[src/rtl/mmu_bus_pkg.sv]
// Bus request types shared by the MMU bus controller and its users.
package mmu_bus_pkg;

  typedef enum logic [1:0] {
    BUS_OP_IDLE  = 2'd0,
    BUS_OP_READ  = 2'd1,
    BUS_OP_WRITE = 2'd2
  } bus_op_t;

  typedef enum logic {
    BUS_SIZE_BYTE = 1'b0,
    BUS_SIZE_WORD = 1'b1
  } bus_size_t;

endpackage

[src/rtl/mmu_bus_ctrl.sv]
// CPU-to-byte-bus controller: splits byte/word requests into byte transfers.
// Define MMU_HRAM_EN to serve [HRAM_BASE, 16'hFFFE] from internal high RAM.
module mmu_bus_ctrl
  import mmu_bus_pkg::*;
#(
  parameter logic [15:0] HRAM_BASE  = 16'hFF80,
  parameter int unsigned HRAM_DEPTH = 127
) (
  input  logic        clk,
  input  logic        reset,
  input  bus_op_t     req_op,
  input  bus_size_t   req_size,
  input  logic [15:0] req_addr,
  input  logic [15:0] req_wdata,
  output logic        resp_done,
  output logic [15:0] resp_rdata,
  output logic        mem_req,
  output logic        mem_we,
  output logic [15:0] mem_addr,
  output logic [7:0]  mem_wdata,
  input  logic        mem_ack,
  input  logic [7:0]  mem_rdata
);

`ifdef MMU_HRAM_EN
  localparam logic HRAM_ON = 1'b1;
`else
  localparam logic HRAM_ON = 1'b0;
`endif

  typedef enum logic [1:0] {
    IDLE,
    XFER_LO,
    XFER_HI,
    DONE
  } state_t;

  state_t      state_q;
  logic        we_q;
  logic        word_q;
  logic [15:0] addr_q;
  logic [15:0] wdata_q;
  logic [7:0]  lo_q;
  logic        resp_done_q;
  logic [15:0] resp_rdata_q;
  logic        mem_req_q;
  logic        mem_we_q;
  logic [15:0] mem_addr_q;
  logic [7:0]  mem_wdata_q;

  logic [15:0] hi_addr;
  logic [15:0] cur_addr;
  logic        cur_hit;
  logic        byte_ack;
  logic [7:0]  hram_rd;
  logic [7:0]  byte_rd;
  logic [15:0] fin_rdata;

  function automatic logic hram_hit(input logic [15:0] a);
    logic [15:0] off;
    off = a - HRAM_BASE;
    return HRAM_ON && (a >= HRAM_BASE) && (32'(off) < HRAM_DEPTH);
  endfunction

  // addr+1 wraps naturally in 16 bits
  assign hi_addr  = addr_q + 16'd1;
  assign cur_addr = (state_q == XFER_HI) ? hi_addr : addr_q;
  assign cur_hit  = ((state_q == XFER_LO) || (state_q == XFER_HI))
                    && hram_hit(cur_addr);
  assign byte_ack = cur_hit | (mem_req_q & mem_ack);
  assign byte_rd  = cur_hit ? hram_rd : mem_rdata;
  assign fin_rdata = we_q   ? 16'h0000 :
                     word_q ? {byte_rd, lo_q} : {8'h00, byte_rd};

`ifdef MMU_HRAM_EN
  localparam int AW = (HRAM_DEPTH > 1) ? $clog2(HRAM_DEPTH) : 1;

  logic [7:0]    hram_q [HRAM_DEPTH];
  logic [AW-1:0] hram_idx;
  logic [7:0]    cur_wbyte;

  assign hram_idx  = AW'(cur_addr - HRAM_BASE);
  assign cur_wbyte = (state_q == XFER_HI) ? wdata_q[15:8] : wdata_q[7:0];
  assign hram_rd   = hram_q[hram_idx];

  // no reset: contents survive a controller reset
  always_ff @(posedge clk) begin
    if (!reset && cur_hit && we_q) hram_q[hram_idx] <= cur_wbyte;
  end
`else
  assign hram_rd = 8'h00;
`endif

  always_ff @(posedge clk) begin
    if (reset) begin
      state_q      <= IDLE;
      we_q         <= 1'b0;
      word_q       <= 1'b0;
      addr_q       <= 16'h0000;
      wdata_q      <= 16'h0000;
      lo_q         <= 8'h00;
      resp_done_q  <= 1'b0;
      resp_rdata_q <= 16'h0000;
      mem_req_q    <= 1'b0;
      mem_we_q     <= 1'b0;
      mem_addr_q   <= 16'h0000;
      mem_wdata_q  <= 8'h00;
    end else begin
      unique case (state_q)
        IDLE: begin
          if (req_op != BUS_OP_IDLE) begin
            we_q        <= (req_op == BUS_OP_WRITE);
            word_q      <= (req_size == BUS_SIZE_WORD);
            addr_q      <= req_addr;
            wdata_q     <= req_wdata;
            mem_req_q   <= !hram_hit(req_addr);
            mem_we_q    <= (req_op == BUS_OP_WRITE);
            mem_addr_q  <= req_addr;
            mem_wdata_q <= req_wdata[7:0];
            state_q     <= XFER_LO;
          end
        end
        XFER_LO: begin
          if (byte_ack) begin
            lo_q <= byte_rd;
            if (word_q) begin
              mem_req_q   <= !hram_hit(hi_addr);
              mem_addr_q  <= hi_addr;
              mem_wdata_q <= wdata_q[15:8];
              state_q     <= XFER_HI;
            end else begin
              mem_req_q    <= 1'b0;
              mem_we_q     <= 1'b0;
              resp_done_q  <= 1'b1;
              resp_rdata_q <= fin_rdata;
              state_q      <= DONE;
            end
          end
        end
        XFER_HI: begin
          if (byte_ack) begin
            mem_req_q    <= 1'b0;
            mem_we_q     <= 1'b0;
            resp_done_q  <= 1'b1;
            resp_rdata_q <= fin_rdata;
            state_q      <= DONE;
          end
        end
        DONE: begin
          resp_done_q <= 1'b0;
          state_q     <= IDLE;
        end
      endcase
    end
  end

  assign resp_done  = resp_done_q;
  assign resp_rdata = resp_rdata_q;
  assign mem_req    = mem_req_q;
  assign mem_we     = mem_we_q;
  assign mem_addr   = mem_addr_q;
  assign mem_wdata  = mem_wdata_q;

endmodule
[config.mk]
export PLATFORM = ihp-sg13g2
export DESIGN_NAME = mmu_bus_ctrl
export DESIGN_NICKNAME = d
export VERILOG_FILES = /design/src/rtl/mmu_bus_pkg.sv /design/src/rtl/mmu_bus_ctrl.sv
export SDC_FILE = /design/constraint.sdc
export NUM_CORES = 1
export LEC_CHECK = 0
export CAP_MARGIN = 20
export CORE_ASPECT_RATIO = 2
export CORE_MARGIN = 20
export CORE_UTILIZATION = 55
export CTS_BUF_LIST = sg13g2_buf_16
export CTS_CLUSTER_SIZE = 4
export DETAILED_ROUTE_END_ITERATION = 12
export DONT_BUFFER_PORTS = 1
export PLACE_DENSITY = 0.83
export SYNTH_ARGS = -nofsm -noshare
export SYNTH_HDL_FRONTEND = slang
export SYNTH_SLANG_ARGS = --single-unit
[constraint.sdc]
create_clock -name clk -period 1.5 [get_ports clk]
set_clock_uncertainty 0.15 [all_clocks]
set_input_delay 0.3 -clock clk [delete_from_list [all_inputs] [get_ports clk]]
set_output_delay 0.3 -clock clk [all_outputs]
set_load 0.1 [all_outputs]
==> impl_metrics.csv <==
group,metric,value,unit
outcome,outcome,"complete, but fails checks",
outcome,violations,"fanout limit",
synthesis,ys_top_cells_by_count,"nand2_1 (117), a21oi_1 (83), dfrbpq_1 (79)",
timing,drv_slew,0,
cts,cts_resized,0,
cts,cts_tree,"done",
worst_setup_path,critPathTopFamily,"simple AND/OR/NAND/NOR gates",
synthesis,yosysMostFrequentCell,"nand2_1",
synthesis,synth_top_area_share,53.9,%
floorplan,nWellTaps,0,
pwr,p_sw,1.42,mW
timing,fmax,674,MHz
worst_setup_path,critPathBufInv,1,
synthesis,syn_area_per_cell,15.9,um2
timing,fin_ws,15.4,ps
routing,drcViolationCount,0,
pwr,p_leak,292,nW
job,maxCapViolations,0,
place,gp_congestion,0.548,
floorplan,fp.dieW,121,um
synthesis,syn_inst,452,
final_layout,layout-drive-gt1-share,7.51,%
synthesis,ys.flop_type,"dfrbpq_1",
pwr,finalPower,6.40,mW
synthesis,synth_area_leaders,"dfrbpq_1 (54%), nand2_1 (12%), a21oi_1 (10%)",
worst_setup_path,cp_max_fo,8,
final_layout,fin_util,70.3,%
floorplan,rows,42,
cts,cts_buffers,17,
final_layout,n_antenna_cell,0,
pwr,p_comb_share,12.6,%
pwr,ir_drop,11.3,mV
worst_setup_path,rr_startpoint,"state_q[0]",
place,place_hpwl,12.1,mm
cts,clkLatencyLatePin,220,ps
timing,max-slew-margin-rel,80.5,%
hold_path,hp-class,"in -> reg",
place,pre_cts_slack,36.0,ps
worst_setup_path,timing.rr.end,"resp_rdata[13]",
synthesis,synth_cell_types,28,
worst_setup_path,endpoint,"resp_rdata[13]",
routing,viasPerCell,6.07,
timing,finalCriticalPeriod,1480,ps
cts,clk_pin_slew,20,ps
place,port_buffers,0,
worst_setup_path,slowest_stage,"dfrbpq_1",
grt,grt_max_degree,71,
worst_setup_path,worstSetupEndpointType,"register",
worst_setup_path,reg2reg_depth,6,
pwr,p_sw_share,22.2,%
timing,final-setup-viol-count,0,
synthesis,synth_largest_area_cell,"dfrbpq_1",
worst_setup_path,crit_path_start_kind,"register",
worst_setup_path,r2r_slack,20,ps
timing,period_share,99.0,%
routing,first_pass_iters,4,
cts,cts_sinks,79,
synthesis,yosysWarnings,1,
floorplan,io_pins,89,
synthesis,synth-seq-cells,79,
routing,wl_per_cell,26.8,um
timing,tightest_slew,489,ps
grt,grtUsageTotal,9.03,%
grt,grt_pass1_wl,23.2,mm
routing,num_vias,3559,
timing,hold-worst-slack,3.27,ps
synthesis,synth_area,0.00718,mm2
floorplan,die_area,0.0243,mm2
pwr,powerDensity,715,mW/mm2
final_layout,area_growth,24.7,%
final_layout,final_nets,633,
worst_setup_path,critPathKind,"reg -> reg",
routing,wirelength,15.7,mm
grt,antenna_found_initial,0,
synthesis,ys_seq_area_share,53.9,%
timing,drv_fanout,2,
floorplan,die_h,202,um
pwr,seqPwrFrac,51.6,%
floorplan,floorplan.initialDensity,56.4,%
cts,clockRootBuffer,"buf_16",
floorplan,core-area,0.0127,mm2
timing,final-hold-violation-count,0,
pwr,intPower,4.98,mW
routing,antenna_left,0,
pwr,pwr-share-clk,35.8,%
worst_setup_path,required,1430,ps
worst_setup_path,critPathLaunch,"state_q[0]",
worst_setup_path,cp.depth,6,
grt,gr-total-overflow,0,
worst_setup_path,cp_cell_sequence,"nand2b_1 > o21ai_1 > nor2b_2 > buf_1 > nand3_1 > a21oi_1",
grt,grt_pass1_vias,3350,
routing,drt_iter0_markers,223,
worst_setup_path,worstPathArrival,1420,ps
cts,clockBufferDepth,2,
worst_setup_path,critical_path.max_stage_delay,250,ps
cts,cts_max_level,4,
## power groups by stage
stage	Combinational [mW]	Clock (mW)	Sequential, mW
2_1_floorplan	0.385	0	3.49
3_3_place_gp	0.748	0	3.32
3_5_place_dp	0.767	0	3.32
4_1_cts	0.778	2.31	3.30
5_1_grt	0.877	2.39	3.32
6_report	0.807	2.29	3.30
## worst register-to-register path, stage by stage (launching register included)
cell and delay (ps):
dfrbpq_1 250, nand2b_1 170, o21ai_1 150, nor2b_2 210, buf_1 200, nand3_1 130
a21oi_1 100
## metal layers
metal	GRT usage (%)	wire (um)	vias to the layer above
Metal4	0.197	975	3
Metal3	11.0	5630	162
Metal5	0	36	-
Metal1	-	-	1795
Metal2	27.0	9090	1599
## cell families (layout without fill, tap and decap cells)
group | after synthesis | in the layout | share of synthesized area, %
XOR/XNOR | 13 | 13 | 2.63
other | 1 | 79 | 0.101
multiplexers | 8 | 8 | 2.02
AO/OA/AOI/OAI | 115 | 115 | 15.2
buffers and inverters | 35 | 91 | 3.46
AND/OR/NAND/NOR | 201 | 201 | 22.6
flip-flops | 79 | 79 | 53.9
## flip-flops by register name (all words and copies together), names as in the netlist, 2 cells and up
| register | flops |
|---|---|
| lo_q | 8 |
| resp_rdata | 16 |
| addr_q | 16 |
| wdata_q | 8 |
| state_q | 2 |
| mem_addr | 16 |
| mem_wdata | 8 |
## layout by cell type (no fill, tap or decap), drive strengths merged
cell,instances
a21o,1
a21oi,83
a221oi,8
a22oi,2
and2,2
and3,2
and4,1
buf,79
dfrbpq,79
dlygate4sd3,5
inv,7
mux2,8
nand2,117
nand2b,5
nand3,18
nand3b,8
nand4,4
nor2,30
nor2b,5
nor3,5
nor4,2
o21ai,21
or2,2
tiehi,79
xnor2,6
xor2,7
## per-stage QoR
step                      instances  area [um2]  TNS (ps)
final                           586        8950         0
after global routing            586        8950     -40.7
after floorplan                 530        7740         0
after global placement          558        8040         0
after detailed placement        558        8040         0
after CTS                       577        8830         0
## worst min-delay path by stage
| stage | cells after the start | from | slack, ps | to |
|---|---|---|---|---|
| after floorplan | 2 | addr_q[11] | 130 | addr_q[11] |
| after global placement | 2 | mem_addr[9] | 130 | mem_addr[9] |
| after detailed placement | 2 | lo_q[5] | 140 | lo_q[5] |
| after CTS | 1 | reset | 2 | resp_rdata[12] |
| after global routing | 1 | reset | 8 | wdata_q[9] |
| final | 1 | reset | 3 | wdata_q[9] |
## area by class of cell
class | count | area [um2]
Clock buffer | 17 | 771
Inverter | 6 | 32.7
Multi-Input combinational cell | 337 | 3050
Tie cell | 79 | 573
Sequential cell | 79 | 3870
Clock inverter | 1 | 5.44
Timing Repair Buffer | 67 | 646
Fill cell | 592 | 3780
## what timing repair did
item | in CTS | in global routing
hold buffers | 1 | 4
setup endpoints to repair | 0 | 9
endpoints found under the hold margin | 5 | 16
setup buffers | 0 | 5
No activity file was read; power rests on OpenSTA's default activity.
